===== src/rtl/nonce_tx_pkg.sv =====
// Shared definitions for the nonce uplink: transmitter states, framing
// constants and a constant-width helper shared with the nonce hub.
package nonce_tx_pkg;

    typedef enum logic [1:0] {
        IDLE  = 2'd0,
        START = 2'd1,
        DATA  = 2'd2,
        STOP  = 2'd3
    } tx_state_t;

    // One start bit, eight data bits, one stop bit.
    localparam int FRAME_BITS  = 10;
    localparam int NONCE_BYTES = 4;

    // Smallest width able to hold the values 0 .. value-1.
    function automatic int clog2(input int value);
        int width;
        width = 0;
        while ((1 << width) < value) begin
            width = width + 1;
        end
        return width;
    endfunction

endpackage


===== src/rtl/nonce_serial_tx_if.sv =====
// Handshake and line signals between the nonce hub and the serial uplink.
interface nonce_serial_tx_if;
    logic [31:0] word_in;
    logic        send;
    logic        busy;
    logic        txd;

    modport master (
        output word_in,
        output send,
        input  busy,
        input  txd
    );

    modport slave (
        input  word_in,
        input  send,
        output busy,
        output txd
    );
endinterface


===== src/rtl/uart_tx_bit_timer.sv =====
// Baud-rate divider: counts uart_clk cycles within one bit period and
// pulses bit_tick on the final cycle so the FSM advances exactly once per bit.
module uart_tx_bit_timer
    import nonce_tx_pkg::*;
#(
    parameter int CLKS_PER_BIT = 868
) (
    input  logic clk,
    input  logic rst,
    input  logic clear,
    input  logic enable,
    output logic bit_tick
);

    localparam int CNT_W = clog2(CLKS_PER_BIT);
    localparam logic [CNT_W-1:0] LAST_CNT = CNT_W'(CLKS_PER_BIT - 1);

    logic [CNT_W-1:0] baud_cnt;
    logic             wrap;

    assign wrap     = (baud_cnt == LAST_CNT);
    assign bit_tick = enable && !clear && wrap;

    // Free-run 0..CLKS_PER_BIT-1 while a frame is on the line; restart on accept.
    always_ff @(posedge clk) begin
        if (rst || clear) begin
            baud_cnt <= '0;
        end else if (enable) begin
            baud_cnt <= wrap ? '0 : baud_cnt + 1'b1;
        end
    end

endmodule


===== src/rtl/nonce_serial_tx.sv =====
// Serial uplink: takes one 32-bit nonce per send strobe and shifts it out as
// four 8N1 frames, most-significant byte first, holding busy throughout.
module nonce_serial_tx
    import nonce_tx_pkg::*;
#(
    parameter int CLKS_PER_BIT = 868,
    parameter int NUM_BYTES    = NONCE_BYTES
) (
    input logic              uart_clk,
    input logic              rst,
    nonce_serial_tx_if.slave bus
);

    localparam logic [2:0] LAST_BIT  = 3'(FRAME_BITS - 3);
    localparam logic [1:0] LAST_BYTE = 2'(NUM_BYTES - 1);

    tx_state_t   state;
    tx_state_t   next_state;
    logic [31:0] shift_reg;
    logic [31:0] shift_next;
    logic [1:0]  byte_idx;
    logic [1:0]  byte_next;
    logic [2:0]  bit_idx;
    logic [2:0]  bit_next;
    logic        txd_q;
    logic        txd_d;
    logic        accept;
    logic        bit_tick;
    logic        last_byte;

    assign accept    = (state == IDLE) && bus.send;
    assign last_byte = (byte_idx == LAST_BYTE);

    // Including send lets the hub see busy in the very cycle it strobes.
    assign bus.busy = bus.send || (state != IDLE);
    assign bus.txd  = txd_q;

    uart_tx_bit_timer #(
        .CLKS_PER_BIT(CLKS_PER_BIT)
    ) u_bit_timer (
        .clk     (uart_clk),
        .rst     (rst),
        .clear   (accept),
        .enable  (state != IDLE),
        .bit_tick(bit_tick)
    );

    // State and datapath registers; reset abandons any word in flight.
    always_ff @(posedge uart_clk) begin
        if (rst) begin
            state     <= IDLE;
            shift_reg <= '0;
            byte_idx  <= '0;
            bit_idx   <= '0;
            txd_q     <= 1'b1;
        end else begin
            state     <= next_state;
            shift_reg <= shift_next;
            byte_idx  <= byte_next;
            bit_idx   <= bit_next;
            txd_q     <= txd_d;
        end
    end

    // Frame sequencing: start, eight data bits, stop, repeated per byte.
    always_comb begin
        next_state = state;
        case (state)
            IDLE:  if (bus.send) next_state = START;
            START: if (bit_tick) next_state = DATA;
            DATA:  if (bit_tick && (bit_idx == LAST_BIT)) next_state = STOP;
            STOP:  if (bit_tick) next_state = last_byte ? IDLE : START;
            default: next_state = IDLE;
        endcase
    end

    // Word latch, bit/byte indices; the next byte is brought to the top on each stop.
    always_comb begin
        shift_next = shift_reg;
        byte_next  = byte_idx;
        bit_next   = bit_idx;
        if (accept) begin
            shift_next = bus.word_in;
            byte_next  = '0;
            bit_next   = '0;
        end else if (bit_tick) begin
            case (state)
                START: bit_next = '0;
                DATA: begin
                    if (bit_idx != LAST_BIT) begin
                        bit_next = bit_idx + 1'b1;
                    end
                end
                STOP: begin
                    if (!last_byte) begin
                        byte_next  = byte_idx + 1'b1;
                        shift_next = {shift_reg[23:0], 8'h00};
                    end
                end
                default: ;
            endcase
        end
    end

    // Line level for the coming cycle, registered so txd is glitch-free.
    always_comb begin
        txd_d = 1'b1;
        case (next_state)
            IDLE:    txd_d = 1'b1;
            START:   txd_d = 1'b0;
            DATA:    txd_d = shift_next[{2'b11, bit_next}];
            STOP:    txd_d = 1'b1;
            default: txd_d = 1'b1;
        endcase
    end

endmodule


===== src/flat_wrapper.sv =====
// flat-port wrapper written by rule: the top's interface ports become plain ports
module nonce_serial_tx_flat import nonce_tx_pkg::*;
#(
    parameter int CLKS_PER_BIT = 868,
    parameter int NUM_BYTES    = NONCE_BYTES
)
  (uart_clk, rst, bus_word_in, bus_send, bus_busy, bus_txd);
  nonce_serial_tx_if bus_i ();
  input logic uart_clk;
  input logic rst;
  input wire logic [$bits(bus_i.word_in)-1:0] bus_word_in;
  input wire logic [$bits(bus_i.send)-1:0] bus_send;
  output wire logic [$bits(bus_i.busy)-1:0] bus_busy;
  output wire logic [$bits(bus_i.txd)-1:0] bus_txd;
  assign bus_i.word_in = bus_word_in;
  assign bus_i.send = bus_send;
  assign bus_busy = bus_i.busy;
  assign bus_txd = bus_i.txd;
  nonce_serial_tx #(.CLKS_PER_BIT(CLKS_PER_BIT), .NUM_BYTES(NUM_BYTES)) u_core (.uart_clk(uart_clk), .rst(rst), .bus(bus_i));
endmodule

===== config.mk =====
export PLATFORM = asap7
export DESIGN_NAME = nonce_serial_tx_flat
export DESIGN_NICKNAME = d
export VERILOG_FILES = /design/src/rtl/nonce_tx_pkg.sv /design/src/rtl/nonce_serial_tx_if.sv /design/src/rtl/uart_tx_bit_timer.sv /design/src/rtl/nonce_serial_tx.sv /design/src/flat_wrapper.sv
export SDC_FILE = /design/constraint.sdc
export NUM_CORES = 1
export LEC_CHECK = 0
export ABC_AREA = 0
export BUFFER_PORTS_ARGS = -buffer_cell BUFx2_ASAP7_75t_R
export CORE_MARGIN = 1.5
export CORE_UTILIZATION = 42
export CORNER = TC
export CTS_CLUSTER_SIZE = 8
export DETAILED_ROUTE_END_ITERATION = 8
export HOLD_SLACK_MARGIN = 12.0
export PLACE_DENSITY = 0.75
export SYNTH_ARGS = -nofsm -noshare
export SYNTH_HDL_FRONTEND = slang
export SYNTH_SLANG_ARGS = --single-unit

===== constraint.sdc =====
# times in ps, capacitances in fF
create_clock -name uart_clk -period 577 [get_ports uart_clk]
set_input_delay 28.85 -clock uart_clk [delete_from_list [all_inputs] [get_ports uart_clk]]
set_output_delay 28.85 -clock uart_clk [all_outputs]
set_load 1 [all_outputs]

===== asap7_excerpts/config.mk =====
# From asap7/config.mk (excerpt)
# The design's config.mk overrides what is set with ?=.
export DONT_USE_CELLS          = *x1p*_ASAP7* *xp*_ASAP7*
export DONT_USE_CELLS          += SDF* ICG*
export IO_PLACER_H             ?= M4
export IO_PLACER_V             ?= M5
export MIN_ROUTING_LAYER       ?= M2
export MIN_CLK_ROUTING_LAYER   ?= M4
export MAX_ROUTING_LAYER       ?= M7

===== asap7_excerpts/tech.lef =====
# From asap7/lef/asap7_tech_1x_201209.lef (excerpt)
LAYER M2
  TYPE ROUTING ;
  DIRECTION HORIZONTAL ;
  WIDTH 0.018 ;
  PITCH 0.045 0.036 ;
END M2
LAYER M3
  TYPE ROUTING ;
  DIRECTION VERTICAL ;
  PITCH 0.036 ;
  WIDTH 0.018 ;
END M3
LAYER M4
  TYPE ROUTING ;
  DIRECTION HORIZONTAL ;
  PITCH 0.048 ;
  WIDTH 0.024 ;
END M4
LAYER M5
  TYPE ROUTING ;
  DIRECTION VERTICAL ;
  PITCH 0.048 ;
  WIDTH 0.024 ;
END M5
LAYER M6
  TYPE ROUTING ;
  DIRECTION HORIZONTAL ;
  PITCH 0.064 ;
  WIDTH 0.032 ;
END M6
LAYER M7
  TYPE ROUTING ;
  DIRECTION VERTICAL ;
  PITCH 0.064 ;
  WIDTH 0.032 ;
  TYPE ROUTING ;
  DIRECTION VERTICAL ;
END M7
# From asap7/lef/asap7sc7p5t_28_R_1x_220121a.lef (excerpt)
SITE asap7sc7p5t
  CLASS CORE ;
  SIZE 0.054 BY 0.270 ;
END asap7sc7p5t

===== asap7_excerpts/setRC.tcl =====
# From asap7/setRC.tcl (excerpt)
# kohm/um and fF/um, for estimates until the routed wires are extracted.
set_layer_rc -layer M2 -resistance 4.62311E-02 -capacitance 1.84542E-01
set_layer_rc -layer M3 -resistance 3.63251E-02 -capacitance 1.53955E-01
set_layer_rc -layer M4 -resistance 2.03083E-02 -capacitance 1.89434E-01
set_layer_rc -layer M5 -resistance 1.93005E-02 -capacitance 1.71593E-01
set_layer_rc -layer M6 -resistance 1.18619E-02 -capacitance 1.76146E-01
set_layer_rc -layer M7 -resistance 1.25311E-02 -capacitance 1.47030E-01
set_wire_rc -signal -resistance 3.23151E-02 -capacitance 1.73323E-01
set_wire_rc -clock -resistance 5.13971E-02 -capacitance 1.44549E-01

===== asap7_excerpts/cells.lib =====
/* Parts of the Liberty data used for synthesis and timing (excerpt, values as in the source). It
   holds, for a selection of cell families, the type with the most total area after synthesis of the
   first run. Some cells of the worst setup path after layout of the first run are included. Delay
   tables are given for some arcs of that path, cut to the rows and columns near its slews and
   loads. Where several tables fit an arc's edges, the slowest sets its delay; tables that set no
   delay on this path are left out. Units and nominal conditions, the same in each file, are given
   once. Everything else is left out. */
/* asap7/lib/NLDM/asap7sc7p5t_AO_RVT_TT_nldm_211120.lib.gz */
library (asap7sc7p5t_AO_RVT_TT_nldm_211120) {
  delay_model : table_lookup;
  capacitive_load_unit (1,ff);
  leakage_power_unit : "1pW";
  time_unit : "1ps";
  voltage_unit : "1V";
  input_threshold_pct_fall : 50;
  input_threshold_pct_rise : 50;
  nom_temperature : 25;
  nom_voltage : 0.7;
  output_threshold_pct_fall : 50;
  output_threshold_pct_rise : 50;
  slew_lower_threshold_pct_fall : 10;
  slew_lower_threshold_pct_rise : 10;
  slew_upper_threshold_pct_fall : 90;
  slew_upper_threshold_pct_rise : 90;
  operating_conditions (PVT_0P7V_25C) {
    process : 1;
    temperature : 25;
    voltage : 0.7;
  }
  lu_table_template (delay_template_7x7_x1) {
    variable_1 : input_net_transition;
    variable_2 : total_output_net_capacitance;
  }
  cell (AO21x1_ASAP7_75t_R) {
    area : 0.08748;
    pin (Y) {
      direction : output;
      function : "(A1 * A2) + (B)";
      max_capacitance : 46.08;
      timing () {
        related_pin : "B";
        timing_sense : positive_unate;
        timing_type : combinational;
        when : "(!A1 * A2)";
        cell_fall (delay_template_7x7_x1) {
          index_1 ("5, 10, 20");
          index_2 ("0.72, 1.44");
          values ( \
            "20.81, 23.8612", \
            "22.0584, 25.1099", \
            "24.6174, 27.6486" \
          );
        }
      }
    }
    pin (A1) {
      direction : input;
      capacitance : 0.556025;
    }
    pin (A2) {
      direction : input;
      capacitance : 0.57002;
    }
    pin (B) {
      direction : input;
      capacitance : 0.570737;
    }
  }
  cell (AO221x1_ASAP7_75t_R) {
    area : 0.1458;
    pin (Y) {
      direction : output;
      function : "(A1 * A2) + (B1 * B2) + (C)";
      max_capacitance : 46.08;
      timing () {
        related_pin : "C";
        timing_sense : positive_unate;
        timing_type : combinational;
        when : "(A1 * !A2 * B1 * !B2)";
        cell_fall (delay_template_7x7_x1) {
          index_1 ("5, 10, 20");
          index_2 ("1.44, 2.88");
          values ( \
            "32.9187, 38.8571", \
            "34.1732, 40.1273", \
            "36.6469, 42.5917" \
          );
        }
      }
    }
    pin (A1) {
      direction : input;
      capacitance : 0.47191;
    }
    pin (A2) {
      direction : input;
      capacitance : 0.437606;
    }
    pin (B1) {
      direction : input;
      capacitance : 0.517836;
    }
    pin (B2) {
      direction : input;
      capacitance : 0.484954;
    }
    pin (C) {
      direction : input;
      capacitance : 0.481658;
    }
  }
}
/* asap7/lib/NLDM/asap7sc7p5t_OA_RVT_TT_nldm_211120.lib.gz */
library (asap7sc7p5t_OA_RVT_TT_nldm_211120) {
  lu_table_template (delay_template_7x7_x1) {
    variable_1 : input_net_transition;
    variable_2 : total_output_net_capacitance;
  }
  cell (OA211x2_ASAP7_75t_R) {
    area : 0.11664;
    pin (Y) {
      direction : output;
      function : "(A1 * B * C) + (A2 * B * C)";
      max_capacitance : 92.16;
      timing () {
        related_pin : "B";
        timing_sense : positive_unate;
        timing_type : combinational;
        when : "(A1 * A2 * C)";
        cell_fall (delay_template_7x7_x1) {
          index_1 ("80, 160");
          index_2 ("1.44, 2.88");
          values ( \
            "61.6576, 65.7377", \
            "82.877, 87.5061" \
          );
        }
      }
    }
    pin (A1) {
      direction : input;
      capacitance : 0.488092;
    }
    pin (A2) {
      direction : input;
      capacitance : 0.516908;
    }
    pin (B) {
      direction : input;
      capacitance : 0.393812;
    }
    pin (C) {
      direction : input;
      capacitance : 0.404454;
    }
  }
  cell (OA222x2_ASAP7_75t_R) {
    area : 0.17496;
    leakage_power () {
      value : 208.511;
    }
    pin (Y) {
      direction : output;
      function : "(A1 * B1 * C1) + (A1 * B1 * C2) + (A1 * B2 * C1) + (A1 * B2 * C2) + (A2 * B1 * C1) + (A2 * B1 * C2) + (A2 * B2 * C1) + (A2 * B2 * C2)";
      max_capacitance : 92.16;
    }
    pin (A1) {
      direction : input;
      capacitance : 0.589071;
    }
    pin (A2) {
      direction : input;
      capacitance : 0.54543;
    }
    pin (B1) {
      direction : input;
      capacitance : 0.544597;
    }
    pin (B2) {
      direction : input;
      capacitance : 0.498912;
    }
    pin (C1) {
      direction : input;
      capacitance : 0.548482;
    }
    pin (C2) {
      direction : input;
      capacitance : 0.515187;
    }
  }
  cell (OA31x2_ASAP7_75t_R) {
    area : 0.2187;
    pin (Y) {
      direction : output;
      function : "(A1 * B1) + (A2 * B1) + (A3 * B1)";
      max_capacitance : 92.16;
      timing () {
        related_pin : "A3";
        timing_sense : positive_unate;
        timing_type : combinational;
        cell_rise (delay_template_7x7_x1) {
          index_1 ("10, 20, 40");
          index_2 ("1.44, 2.88");
          values ( \
            "26.418, 30.3392", \
            "29.3961, 33.2785", \
            "35.1633, 39.0822" \
          );
        }
      }
    }
    pin (A1) {
      direction : input;
      capacitance : 0.881756;
    }
    pin (A2) {
      direction : input;
      capacitance : 0.886317;
    }
    pin (A3) {
      direction : input;
      capacitance : 1.06364;
    }
    pin (B1) {
      direction : input;
      capacitance : 0.5018;
    }
  }
}
/* asap7/lib/NLDM/asap7sc7p5t_SEQ_RVT_TT_nldm_220123.lib */
library (asap7sc7p5t_SEQ_RVT_TT_nldm_220123) {
  lu_table_template (delay_template_7x7) {
    variable_1 : input_net_transition;
    variable_2 : total_output_net_capacitance;
  }
  cell (DFFHQNx1_ASAP7_75t_R) {
    area : 0.2916;
    leakage_power () {
      value : 229.737;
    }
    pin (QN) {
      direction : output;
      function : "IQN";
      max_capacitance : 46.08;
      timing () {
        related_pin : "CLK";
        timing_sense : non_unate;
        timing_type : rising_edge;
        cell_rise (delay_template_7x7) {
          index_1 ("20, 40, 80");
          index_2 ("5.76, 11.52");
          values ( \
            "77.9935, 101.628", \
            "83.3979, 107.046", \
            "90.8352, 114.478" \
          );
        }
      }
    }
    pin (CLK) {
      direction : input;
      capacitance : 0.474736;
    }
    pin (D) {
      direction : input;
      capacitance : 0.558822;
    }
    ff (IQN,IQNN) {
      clocked_on : "CLK";
      next_state : "!D";
    }
  }
}
/* asap7/lib/NLDM/asap7sc7p5t_SIMPLE_RVT_TT_nldm_211120.lib.gz */
library (asap7sc7p5t_SIMPLE_RVT_TT_nldm_211120) {
  lu_table_template (delay_template_7x7_x1) {
    variable_1 : input_net_transition;
    variable_2 : total_output_net_capacitance;
  }
  cell (AND2x4_ASAP7_75t_R) {
    area : 0.1458;
    pin (Y) {
      direction : output;
      function : "(A * B)";
      max_capacitance : 184.32;
      timing () {
        related_pin : "B";
        timing_sense : positive_unate;
        timing_type : combinational;
        cell_rise (delay_template_7x7_x1) {
          index_1 ("20, 40, 80, 160");
          index_2 ("2.88, 5.76");
          values ( \
            "23.3771, 26.9482", \
            "28.2726, 31.9331", \
            "34.775, 38.4717", \
            "43.2358, 47.1337" \
          );
        }
      }
    }
    pin (A) {
      direction : input;
      capacitance : 1.02282;
    }
    pin (B) {
      direction : input;
      capacitance : 0.986417;
    }
  }
  cell (NAND2x1_ASAP7_75t_R) {
    area : 0.08748;
    pin (Y) {
      direction : output;
      function : "(!A) + (!B)";
      max_capacitance : 46.08;
      timing () {
        related_pin : "B";
        timing_sense : negative_unate;
        timing_type : combinational;
        cell_fall (delay_template_7x7_x1) {
          index_1 ("5, 10, 20, 40");
          index_2 ("5.76, 11.52, 23.04");
          values ( \
            "21.0656, 37.5115, 70.413", \
            "22.6994, 39.1016, 72.107", \
            "25.9856, 42.3784, 75.3163", \
            "32.7547, 49.335, 82.1571" \
          );
        }
      }
    }
    pin (A) {
      direction : input;
      capacitance : 0.990183;
    }
    pin (B) {
      direction : input;
      capacitance : 0.990331;
    }
  }
  cell (NOR2x1_ASAP7_75t_R) {
    area : 0.08748;
    leakage_power () {
      value : 82.0628;
    }
    pin (Y) {
      direction : output;
      function : "(!A * !B)";
      max_capacitance : 46.08;
    }
    pin (A) {
      direction : input;
      capacitance : 1.00136;
    }
    pin (B) {
      direction : input;
      capacitance : 1.01718;
    }
  }
}

== After elaboration in Yosys (flattened, before gate mapping) ==
Cells that the tools add are included.
Word-level totals
  output and inout bits: 2
  bits in registers: 50
  word-level logic and storage cells: 57
Operators by class
  equality and inequality tests: 11
  bitwise gates (word level): 1
  $lt $le $gt $ge: 1
  reductions and logical operators: 16
  add/subtract/negate cells: 3
  multiplexer cells: 18
Operators by type and width (count)
  2-to-1 mux 32 bit: 4
  adder 10 x 1 -> 10 bit, second input constant: 1
  == test 10 bit, second input constant: 1
  == test 2 bit, second input constant: 5
  2-to-1 mux 10 bit: 1
  2-to-1 mux 3 bit: 3
  2-to-1 mux 2 bit: 4
  case mux 2 bit (4 select lines): 1
  < comparator 5 x 6 -> 1 bit, second input constant: 1
  case mux 3 bit (2 select lines): 1
  AND reduction 3 bit: 2
  nonzero test 2 bit: 3
  == test 2 x 1 -> 1 bit, second input constant: 2
  logical AND 1 bit: 4
  logical NOT 2 bit: 2
  OR reduction 2 bit: 2
  adder 3 x 1 -> 3 bit, second input constant: 1
  binary-select mux 1 bit (select 3 bit): 1
  == test 3 bit, second input constant: 1
  != test 3 bit, second input constant: 1
  case mux 1 bit (3 select lines): 1
  adder 2 x 1 -> 2 bit, second input constant: 1
  logical OR 1 bit: 2
  2-to-1 mux 1 bit: 2
  3 further kinds: 3

== Longest topological paths before layout ==
Gate-level depths: netlist of the first run.
  word-level depth: 11
  gate-level depth with buffers: 10
  mapped depth without buffers: 8

== Cells and area by module ==
From an unflattened synthesis of the first run, not the netlist that was laid out.
Unflattened totals
  cells, all modules: 309
  area total of the unflattened synthesis: 40.795 µm²
Modules (own cells, without submodules)
  nonce_serial_tx: cells each 259, times used 1, area an instance 33.840 µm²
  uart_tx_bit_timer: cells each 50, times used 1, area an instance 6.955 µm²

== Worst setup path before layout of the first run ==
Ideal clock, no wire load.
  kind: register to register
  start point: reg u_core.u_bit_timer.baud_cnt[0]
  end point: reg u_core.txd_q (netlist: u_core.bus.txd)
  cell stages (with the launch flop): 9
  path buffers: 0
  data required time: 557.2 ps
  arrival: 328.7 ps
  clock period less this slack: 348.5 ps
  setup slack: 228.5 ps
  cells stage by stage: DFFHQNx1 OR2x4 OR5x1 OA211x2 AO221x1 AO22x1 AO21x1 AOI21x1 OA31x2
On the way
  longest elaborated chain between the ends: 8
RTL lines
  from (decl): RTL line uart_tx_bit_timer.sv:18  | logic [CNT_W-1:0] baud_cnt;
  from (signal assigned): RTL line uart_tx_bit_timer.sv:29  | baud_cnt <= wrap ? '0 : baud_cnt + 1'b1;
  == test 10 bit (*): RTL line uart_tx_bit_timer.sv:21  | assign wrap = (baud_cnt == LAST_CNT);
  logical AND 1 bit (*): RTL line uart_tx_bit_timer.sv:22  | assign bit_tick = enable && !clear && wrap;
  logical AND 1 bit: RTL line nonce_serial_tx.sv:71  | DATA: if (bit_tick && (bit_idx == LAST_BIT)) next_state = STOP;
  2-to-1 mux 2 bit: RTL line nonce_serial_tx.sv:71
  case mux 2 bit (4 select lines): RTL line nonce_serial_tx.sv:68  | case (state)
  == test 2 bit or logical NOT 2 bit (tied branches): RTL line nonce_serial_tx.sv:108  | case (next_state)
  OR reduction 2 bit (no source line)
  case mux 1 bit (3 select lines) (*): RTL line nonce_serial_tx.sv:108
  to (signal assigned): RTL line nonce_serial_tx.sv:61  | txd_q <= txd_d;
  to (decl): RTL line nonce_serial_tx.sv:25  | logic txd_q;
Mark *: on every way between the ends. The rest lies on a longest branch, timed or not. The select of a mux whose other input is x is not followed.
A chain may end at the register's enable or synchronous reset.

== Worst setup path in the final report of the first run ==
  start point: reg u_core.state[1]
  end point: reg u_core.txd_q (netlist: u_core.bus.txd)
On the way
  longest elaborated chain between the ends: 11
RTL lines
  from (decl): RTL line nonce_serial_tx.sv:17  | tx_state_t state;
  from (signal assigned): RTL line nonce_serial_tx.sv:57  | state <= next_state;
  logical NOT 2 bit: RTL line nonce_serial_tx.sv:31, nonce_serial_tx.sv:68
  logical AND 1 bit: RTL line nonce_serial_tx.sv:31  | assign accept = (state == IDLE) && bus.send;
  logical NOT 1 bit: RTL line uart_tx_bit_timer.sv:22
  logical AND 1 bit (2 in series): RTL line uart_tx_bit_timer.sv:22
  logical AND 1 bit: RTL line nonce_serial_tx.sv:71
  2-to-1 mux 2 bit: RTL line nonce_serial_tx.sv:71
  case mux 2 bit (4 select lines): RTL line nonce_serial_tx.sv:68
  == test 2 bit or logical NOT 2 bit (tied branches): RTL line nonce_serial_tx.sv:108
  OR reduction 2 bit (no source line)
  case mux 1 bit (3 select lines) (*): RTL line nonce_serial_tx.sv:108
Marked as above.

== Cells and area after synthesis of the first run, for the excerpt's cell types ==
Cells by type
  DFFHQNx1: count 50, area of all instances 14.580 µm²
  NOR2x1: count 39, area of all instances 3.412 µm²
  OA222x2: count 16, area of all instances 2.799 µm²
  NAND2x1: count 25, area of all instances 2.187 µm²
  OA31x2: count 3, area of all instances 0.656 µm²
  AO21x1: count 5, area of all instances 0.437 µm²
  AO221x1: count 3, area of all instances 0.437 µm²
  OA211x2: count 3, area of all instances 0.350 µm²
  AND2x4: count 1, area of all instances 0.146 µm²
  types not in the excerpt (32): count 141, area of all instances 13.268 µm²
  all cells: count 286, area of all instances 38.272 µm²

== Cell delays on the worst setup path of the routed design of the first run ==
With extracted wires. A load is pins plus wire; the timer also models wire resistance, so a delay can differ from the table's value at that load.
Launch
  kind: register to register
  clock arrival at the launching flip-flop: 58.3 ps
Arcs
  DFFHQNx1: pins CLK to QN, transitions rise to rise, input wire delay 0.0 ps, input slew 48.5 ps, fanout 8, output load 6.99 fF, arc delay 89.8 ps, arrival at the output 148.1 ps
  AND2x4: pins B to Y, transitions rise to rise, input wire delay 0.6 ps, input slew 73.3 ps, fanout 5, output load 4.73 fF, arc delay 36.0 ps, arrival at the output 184.7 ps
  NAND2x1: pins B to Y, transitions rise to fall, input wire delay 0.1 ps, input slew 17.4 ps, fanout 21, output load 18.64 fF, arc delay 59.1 ps, arrival at the output 243.9 ps
  OA211x2: pins B to Y, transitions fall to fall, input wire delay 1.3 ps, input slew 127.1 ps, fanout 1, output load 0.63 fF, arc delay 71.7 ps, arrival at the output 316.9 ps
  AO221x1: pins C to Y, transitions fall to fall, input wire delay 0.1 ps, input slew 16.1 ps, fanout 2, output load 1.56 fF, arc delay 36.2 ps, arrival at the output 353.1 ps
  AO22x1: pins B1 to Y, transitions fall to fall, input wire delay 0.1 ps, input slew 19.9 ps, fanout 1, output load 0.75 fF, arc delay 29.5 ps, arrival at the output 382.7 ps
  AO21x1: pins B to Y, transitions fall to fall, input wire delay 0.1 ps, input slew 11.6 ps, fanout 1, output load 1.03 fF, arc delay 23.7 ps, arrival at the output 406.6 ps
  AOI21x1: pins A2 to Y, transitions fall to rise, input wire delay 0.1 ps, input slew 13.2 ps, fanout 1, output load 1.19 fF, arc delay 14.3 ps, arrival at the output 420.9 ps
  OA31x2: pins A3 to Y, transitions rise to rise, input wire delay 0.1 ps, input slew 20.9 ps, fanout 1, output load 0.60 fF, arc delay 27.4 ps, arrival at the output 448.4 ps
End of the path
  arrival: 448.5 ps
  data required time: 630.1 ps
  setup slack: 181.7 ps

==> reports/qor.csv, run 1 <==
stage;metric;value;unit
run_status;status;completed;
finish;fillCellCount;394;
floorplanning;row_count;34;
synthesis;synth_cells;286;
synthesis;synth_cell_types;41;
synthesis;syn-cell-area;38.27;µm²
clocking;clock_sinks;50;
placement;post_dp_cell_area;41.47;µm²
synthesis;ys.flop_type;DFFHQNx1;
synthesis;yosysWarnings;1;
synthesis;avgSynthCellArea;0.1338;µm²
timing;period_share;0.6852;
drt;drtAntennaViolNets;0;
clocking;root_buffer;BUFx2;
timing;setup_tns;0;ps
grt;grt_max_degree;38;
setup_path;crit_arrival;448;ps
synthesis;synth_seq_cells;50;
timing;finClkSkew;6.629;ps
floorplanning;die_area;157.4;µm²
synthesis;yosysMostFrequentCell;DFFHQNx1;
synthesis;netlist.area_leader.share;0.3810;
floorplanning;core;87.25;µm²
clocking;clk_path_buf_depth;2;
drt;wire_per_inst;1.718;µm
clocking;clk_latency;59;ps
finish;finalNetCount;385;
placement;hpwl;508.6;µm
setup_path;r2r_cells;8;
power;fin_total_pwr;195.6;µW
synthesis;postSynth.asyncResetShare;0;
timing;hold_viol_final;0;
drt;drc;0;
job;cap_violations;0;
power;seqPwrFrac;0.567;
synthesis;netlist_top_cells_count;DFFHQNx1, NOR2x1, INVx1;
hold_path;hp-class;in -> reg;
setup_path;cp-startpoint;u_core.state[1];
setup_path;worstSetupStartpointType;flip-flop;
placement;portBuffers;36;
power;clkPwrFrac;0.239;
floorplanning;die_w;12.55;µm
clocking;clk_pin_slew_worst_paths;50;ps
setup_path;r2r-end;u_core.bus.txd;
placement;routabilityCongestion;0.5311;
setup_path;rr_startpoint;u_core.state[1];
drt;vias_per_cell;6.621;
finish;final_area;44.70;µm²
setup_path;end_kind;flip-flop;
grt;grt_overflow;0;
floorplanning;initial_utilization;0.4387;
drt;routed-via-count;2774;
floorplanning;die_h;12.55;µm
timing;rsz0062_at_grt;no;
power;leakage;35.68;nW
setup_path;endpoint;u_core.bus.txd;
grt;grt_usage;0.05428;
power;p_sw_frac;0.2848;
drt;dr.pass1.iters;4;
timing;max_freq;2529;MHz
power;comb_power_share;0.194;
clocking;h-tree-depth;2;
finish;largest_reg_flops;32;
synthesis;yosysSeqAreaShare;0.3810;
drt;totalWireLength;720;µm
finish;final_core_util;0.5124;
grt;grt_pass1_wl;1180;µm
finish;area_growth;16.80;%
timing;tightestPinTransition;208.6;ps
setup_path;crit_fanout;21;
power;cellInternalPower;139.9;µW
finish;drive_gt1_frac;0.4131;
setup_path;worstSetupPathType;reg -> reg;
synthesis;synth_area_leader_cell;DFFHQNx1;
drt;drt_iter0_markers;102;
timing;slew_viol_final;0;
floorplanning;ios;37;
clocking;cts_tree;done;
clocking;numCtsBuffers;5;
synthesis;syn-num-nets;321;
timing;min_period;395.3;ps
power;p_per_area;4376;nW/µm²
power;switchingPower;55.71;µW
power;irDropWorstVdd;1.178;mV
synthesis;synth_area_leaders;DFFHQNx1, NOR2x1, OA222x2, NAND2x1, INVx1;
timing;relSlewSlack;0.3482;
grt;first_global_vias;2626;
timing;setup_viol;0;
finish;diodes;0;
setup_path;critPathRequiredTime;630;ps
setup_path;reg2reg_slack;182;ps
## through the flow
step           setup WS (ps)  hold slack [ps]  instances
6_report               181.7            13.71        419
5_1_grt                173.8            12.40        419
4_1_cts                184.4            12.83        419
3_5_place_dp           183.7            54.40        375
3_3_place_gp           189.1            53.74        375
2_1_floorplan          228.5            38.37        286
## final cells by class
class	count	area, µm²	share of cell area
clock buffers	5	0.3645	0.008154
clock inverters	3	0.2479	0.005545
inverters	31	1.356	0.03033
multi-input cells	189	20.83	0.4661
flip-flops and latches	50	14.58	0.3262
well taps	68	1.983	0.04436
repair buffers	73	5.336	0.1194
## worst min-delay path by stage
stage / depth (start not counted) / startpoint / end / slack, ps
6_report: 5 / bus_word_in[8] / u_core.shift_reg[8] / 14
3_3_place_gp: 1 / u_core.byte_idx[1] / u_core.byte_idx[1] / 54
4_1_cts: 5 / bus_word_in[8] / u_core.shift_reg[8] / 13
3_5_place_dp: 1 / u_core.byte_idx[1] / u_core.byte_idx[1] / 54
2_1_floorplan: 2 / bus_word_in[27] / u_core.shift_reg[27] / 38
5_1_grt: 5 / bus_word_in[30] / u_core.shift_reg[30] / 12
## kinds of logic (layout without fill, tap and decap cells)
logic type                Yosys count  count (layout)  synth area share
AOI/OAI and AO/OA                  59              59            0.2190
xor gates and xnor gates            4               4           0.01676
buffers and inverters              47             112           0.07467
DFF                                50              50            0.3810
and+or+nand+nor                   126             126            0.3086
## critical path, cell delays in order (launching register included)
cell,delay (ps)
DFFHQNx1,90
AND2x4,36
NAND2x1,59
OA211x2,72
AO221x1,36
AO22x1,30
AO21x1,24
AOI21x1,14
OA31x2,27
## layout by cell type, fill, tap and decap left out, types with 3 or more instances in the layout
cell	n
OR3x1	11
AND2x2	9
OR4x1	4
AO221x1	3
OR2x2	5
DFFHQNx1	50
AOI21x1	4
AO21x1	5
NAND2x1	25
NOR2x1	39
AND4x1	5
OA31x2	3
OAI22x1	4
OR5x1	3
BUFx2	77
OA21x2	12
OA211x2	3
OA222x2	16
INVx1	31
AND3x1	12
OR2x4	3
## power groups by stage
stage               clock [mW]  sequential, mW  combinational [mW]
finish                  0.0468           0.111              0.0379
global route            0.0501           0.111              0.0395
CTS                     0.0472           0.111              0.0377
detailed placement           0           0.116              0.0336
global placement             0           0.116              0.0332
floorplan                    0           0.115              0.0295
## metal layers
layer | vias to the layer above | routed length [µm] | track usage | share of wire
M1 | 1134 | - | - | -
M5 | 0 | 21 | 0.01673 | 0.029
M6 | 0 | 0 | 0 | 0
M7 | - | 0 | 0 | 0
M3 | 125 | 348 | 0.1041 | 0.48
M2 | 1500 | 287 | 0.1231 | 0.40
M4 | 15 | 63 | 0.02048 | 0.088
## repair_timing
| action | CTS | global route |
|---|---|---|
| hold buffers | 36 | 0 |
| gates resized for setup | 0 | 0 |
| setup buffers | 0 | 0 |
| hold endpoints to repair | 32 | 0 |
Power figures use the tool's default switching activity.
==> run 2: changes to the inputs <==
Clock period 577 ps to 409 ps, I/O delays scaled along.
==> run 2 against run 1 <==
Compared with the run above: clock power rose by 56%; combinational power increased by 65%; first-iteration DRC count up 49%; largest cell class unchanged; sequential power up 41%; critical endpoint unchanged; critical path depth did not move.
==> reports/qor.csv, run 2 (synthesized netlist as in run 1, its figures left out) <==
stage;metric;value;unit;change
timing;tightestPinTransition;132.5;ps;was 208.6 ps
floorplanning;die_h;12.55;µm;unchanged
clocking;cts_tree;done;;unchanged
clocking;root_buffer;BUFx2;;unchanged
run_status;status;completed;;unchanged
placement;portBuffers;36;;unchanged
grt;grt_pass1_wl;1301;µm;was 1180 µm
timing;slew_viol_final;0;;unchanged
clocking;clock_sinks;50;;unchanged
job;cap_violations;0;;unchanged
timing;max_freq;2724;MHz;was 2529 MHz
clocking;post_cts_resized;0;;unchanged
finish;diodes;0;;unchanged
power;irDropWorstVdd;1.864;mV;was 1.178 mV
timing;setup_tns;0;ps;unchanged
placement;dp_slack;45.81;ps;was 183.7 ps
clocking;numCtsBuffers;5;;unchanged
setup_path;r2r_cells;8;;unchanged
floorplanning;row_count;34;;unchanged
grt;grt_max_degree;25;;was 38
clocking;clk_path_buf_depth;2;;unchanged
placement;dpl.cell_count;380;;was 375
floorplanning;ios;37;;unchanged
drt;dr.pass1.iters;3;;was 4
timing;rsz0062_at_grt;no;;unchanged
drt;drtAntennaViolNets;0;;unchanged
setup_path;reg2reg_slack;42;ps;was 182 ps
drt;wire_per_inst;1.670;µm;was 1.718 µm
clocking;clk_latency;63;ps;was 59 ps
timing;final_critical_path_setup_slack;41.93;ps;was 181.7 ps
timing;hold_viol_final;0;;unchanged
placement;routabilityCongestion;0.5371;;was 0.5311
timing;period_share;0.8975;;was 0.6852
setup_path;crit_fanout;5;;was 21
finish;largest_reg_flops;32;;unchanged
clocking;h-tree-depth;2;;unchanged
finish;multi_input_area;20.83;µm²;unchanged
floorplanning;core;87.25;µm²;unchanged
finish;finalNetCount;433;;was 385
setup_path;endpoint;u_core.bus.txd;;unchanged
finish;stdcell_count;467;;was 419
floorplanning;die_area;157.4;µm²;unchanged
finish;area_growth;27.08;%;was 16.80%
setup_path;worstSetupPathType;reg -> reg;;unchanged
setup_path;worstSetupStartpointType;flip-flop;;unchanged
setup_path;end_kind;flip-flop;;unchanged
setup_path;r2r-end;u_core.bus.txd;;unchanged
setup_path;cp-startpoint;u_core.u_bit_timer.baud_cnt[0];;was u_core.state[1]
clocking;postCtsSetupBuffers;0;;unchanged
placement;hpwl;512;µm;was 508.6 µm
finish;fillCellCount;413;;was 394
finish;drive_gt1_frac;0.4837;;was 0.4131
finish;layout.cells.most_common;BUFx2;;unchanged
drt;totalWireLength;780;µm;was 720 µm
drt;routed-via-count;2990;;was 2,774
finish;area.sequential;14.58;µm²;unchanged
drt;vias_per_cell;6.403;;was 6.621
finish;final_cell_mix;BUFx2, DFFHQNx1, NOR2x1;;unchanged
drt;drc;0;;unchanged
grt;grt_overflow;0;;unchanged
drt;drt_iter0_markers;152;;was 102
finish;final_area;48.64;µm²;was 44.70 µm²
timing;hold_ws;17.49;ps;was 13.71 ps
timing;min_period;367.1;ps;was 395.3 ps
timing;setup_viol;0;;unchanged
floorplanning;initial_utilization;0.4387;;unchanged
placement;post_dp_cell_area;41.96;µm²;was 41.47 µm²
setup_path;crit_arrival;417;ps;was 448 ps
setup_path;critPathRequiredTime;459;ps;was 630 ps
grt;first_global_vias;2935;;was 2,626
power;p_per_area;6006;nW/µm²;was 4376 nW/µm²
grt;grt_usage;0.06019;;was 0.05428
timing;relSlewSlack;0.5859;;was 0.3482
hold_path;hp-class;in -> reg;;unchanged
floorplanning;die_w;12.55;µm;unchanged
clocking;clk_pin_slew_worst_paths;50;ps;about the same
timing;finClkSkew;8.278;ps;was 6.629 ps
setup_path;rr_startpoint;u_core.u_bit_timer.baud_cnt[0];;was u_core.state[1]
power;leakage;40.10;nW;was 35.68 nW
[run 2: cell count changes in the layout (fill, tap and decap cells not counted)]
cell          delta
BUFx2           +43
BUFx3            +4
BUFx6f           +1
CKINVDCx5p33     +1
INVx3            -2
INVx5            -1
INVx6            +2
[run 2: layout make-up]
cell class	instances	area share
multi-input combinational	189	0.4284
sequential	50	0.2998
timing repair buffer	121	0.1844
tap	68	0.04077
inverter	31	0.02788
clock inverter	3	0.01139
clock buffer	5	0.007494
[run 2: worst min path at each step]
stage | from | to | slack (ps) | depth (start not counted)
after floorplan | bus_word_in[27] | u_core.shift_reg[27] | 30 | 2
after global placement | bus_word_in[27] | u_core.shift_reg[27] | 50 | 3
after detailed placement | bus_word_in[27] | u_core.shift_reg[27] | 50 | 3
after CTS | rst | u_core.shift_reg[4] | 12 | 2
after global routing | bus_word_in[24] | u_core.shift_reg[24] | 14 | 5
final | bus_word_in[24] | u_core.shift_reg[24] | 17 | 5
[run 2: repair_timing]
item,in CTS,in global routing
setup endpoints to repair,0,0
hold buffers,78,1
hold endpoints to repair,32,4
[run 2: per-layer routing]
layer / vias to the layer above / track usage / wire length, µm
M2: 1617 / 0.1286 / 300
M5: 0 / 0.01825 / 20
M1: 1230 / - / -
M4: 18 / 0.02048 / 64
M3: 125 / 0.1241 / 393
M6: 0 / 0 / 0
M7: - / 0 / 0
[run 2: report_power, final]
| group | internal [mW] | total [mW] | switching, mW |
|---|---|---|---|
| combinational | 0.0350 | 0.0624 | 0.0274 |
| sequential | 0.152 | 0.157 | 0.00422 |
| clock | 0.0183 | 0.0731 | 0.0548 |
| total | 0.206 | 0.292 | 0.0864 |
[run 2: worst max-delay path: stages, from the launching register on]
cell,delay [ps]
DFFHQNx1,76
OR2x4,43
OR5x1,67
OA211x2,40
AO221x1,35
AO22x1,28
AO21x1,24
AOI21x1,15
OA31x2,28
[run 2: metrics by stage]
step	power, mW	utilization
finish	0.2921	0.5575
detailed placement	0.2115	0.4809
floorplan	0.2036	-
global placement	0.2110	0.4809
global route	0.3003	0.5575
CTS	0.2914	0.5567
==> run 3: changes to the inputs <==
Clock period 409 ps to 370 ps, I/O delays scaled along.
==> run 3 against run 2 <==
Compared with the run above: clock power increased by 41%; design area increased by 0.87%; via count increased by 2.4%; total power increased by 18%; hold slack improved by 0.14 ps; critical path type unchanged; highest routed layer unchanged.
==> reports/qor.csv, run 3 (synthesized netlist as in run 1, its figures left out) <==
stage;metric;value;unit;change
setup_path;crit_arrival;408;ps;was 417 ps
finish;final_cell_mix;BUFx2, DFFHQNx1, NOR2x1;;unchanged
clocking;cts_tree;done;;unchanged
finish;largest_reg_flops;32;;unchanged
placement;post_dp_cell_area;42.22;µm²;was 41.96 µm²
timing;hold_viol_final;0;;unchanged
floorplanning;die_w;12.55;µm;unchanged
grt;grt_usage;0.05977;;was 0.06019
drt;dr.pass1.iters;3;;unchanged
floorplanning;die_area;157.4;µm²;unchanged
placement;dp_slack;17.39;ps;was 45.81 ps
timing;setup_tns;0;ps;unchanged
drt;totalWireLength;794;µm;was 780 µm
clocking;numCtsBuffers;5;;unchanged
grt;grt_max_degree;32;;was 25
timing;setup_viol;0;;unchanged
timing;finClkSkew;7.306;ps;was 8.278 ps
power;p_per_area;7032;nW/µm²;was 6006 nW/µm²
finish;fillCellCount;418;;was 413
clocking;clock_sinks;50;;unchanged
power;fin_total_pwr;345.0;µW;was 292.1 µW
hold_path;hp-class;in -> reg;;unchanged
floorplanning;core;87.25;µm²;unchanged
setup_path;worstSetupPathType;reg -> reg;;unchanged
timing;relSlewSlack;0.6574;;was 0.5859
finish;diodes;0;;unchanged
timing;period_share;0.9687;;was 0.8975
drt;wire_per_inst;1.700;µm;was 1.670 µm
setup_path;critPathRequiredTime;419;ps;was 459 ps
floorplanning;row_count;34;;unchanged
clocking;clk_latency;62;ps;was 63 ps
placement;portBuffers;36;;unchanged
timing;final_critical_path_setup_slack;11.58;ps;was 41.93 ps
floorplanning;die_h;12.55;µm;unchanged
setup_path;crit_fanout;5;;unchanged
drt;drt_iter0_markers;58;;was 152
timing;min_period;358.4;ps;was 367.1 ps
finish;final_area;49.06;µm²;was 48.64 µm²
grt;grt_overflow;0;;unchanged
drt;drtAntennaViolNets;0;;unchanged
grt;first_global_vias;2942;;was 2,935
drt;routed-via-count;3063;;was 2,990
finish;finalNetCount;433;;unchanged
clocking;h-tree-depth;2;;unchanged
job;cap_violations;0;;unchanged
finish;area_growth;28.19;%;was 27.08%
power;leakage;40.87;nW;was 40.10 nW
placement;hpwl;523.8;µm;was 512 µm
clocking;postCtsSetupBuffers;0;;unchanged
floorplanning;ios;37;;unchanged
timing;tightestPinTransition;109.6;ps;was 132.5 ps
power;irDropWorstVdd;2.049;mV;was 1.864 mV
timing;max_freq;2790;MHz;was 2724 MHz
setup_path;end_kind;flip-flop;;unchanged
drt;vias_per_cell;6.559;;was 6.403
floorplanning;initial_utilization;0.4387;;unchanged
setup_path;worstSetupStartpointType;flip-flop;;unchanged
timing;rsz0062_at_grt;no;;unchanged
placement;routabilityCongestion;0.5373;;was 0.5371
run_status;status;completed;;unchanged
clocking;clk_pin_slew_worst_paths;54;ps;was 50 ps
finish;drive_gt1_frac;0.4837;;unchanged
clocking;clk_path_buf_depth;2;;unchanged
timing;slew_viol_final;0;;unchanged
timing;hold_ws;17.63;ps;was 17.49 ps
grt;grt_pass1_wl;1288;µm;was 1301 µm
drt;drc;0;;unchanged
finish;layout.cells.most_common;BUFx2;;unchanged
clocking;root_buffer;BUFx2;;unchanged
[run 3: cell count changes in the layout (fill, tap and decap cells not counted), sizes merged]
cell   previous run  this run
INV              33        32
NAND2            26        27
[run 3: metrics by stage]
stage	utilization	cells
after floorplan	-	286
after global placement	0.4840	383
after detailed placement	0.4840	383
after CTS	0.5607	466
after global routing	0.5623	467
final	0.5623	467
[run 3: layout make-up]
| cell class | count | area (µm²) | share of cell area |
|---|---|---|---|
| Clock buffer | 6 | 0.8019 | 0.01634 |
| Clock inverter | 2 | 0.4228 | 0.008618 |
| Inverter | 31 | 1.356 | 0.02764 |
| Multi-Input combinational cell | 190 | 20.98 | 0.4276 |
| Sequential cell | 50 | 14.58 | 0.2972 |
| Tap cell | 68 | 1.983 | 0.04042 |
| Timing Repair Buffer | 120 | 8.938 | 0.1822 |
[run 3: power by group]
part | internal, mW | leakage (nW) | switching, mW | total (mW)
clock | 0.0445 | 1.31 | 0.0582 | 0.103
combinational | 0.0387 | 28.4 | 0.0310 | 0.0697
sequential | 0.168 | 11.1 | 0.00412 | 0.173
[run 3: routing by layer]
layer | global-route usage | wire length (µm)
M5 | 0.01724 | 24
M7 | 0 | 0
M6 | 0 | 0
M3 | 0.1234 | 398
M2 | 0.1287 | 297
M4 | 0.01999 | 74
[run 3: repair_timing]
action,4_1_cts,5_1_grt
hold endpoints to repair,34,0
setup endpoints to repair,0,3
gates resized for setup,0,1
hold buffers,75,0
[run 3: worst paths after layout]
check | start | end | slack (ps) | depth (start not counted)
worst max-delay path | u_core.state[0] | u_core.bus.txd | 12 | 8
worst min-delay path | rst | u_core.shift_reg[20] | 18 | 3
worst max register to register | u_core.state[0] | u_core.bus.txd | 12 | 8
worst min register to register | u_core.byte_idx[1] | u_core.byte_idx[1] | 56 | 1
[run 3: worst max-delay path: stages (launching register included)]
cell      delay [ps]
DFFHQNx1          79
OR2x6             39
OR5x1             60
OA211x2           39
AO221x1           36
AO22x1            29
AO21x1            24
AOI21x1           14
OA31x2            28
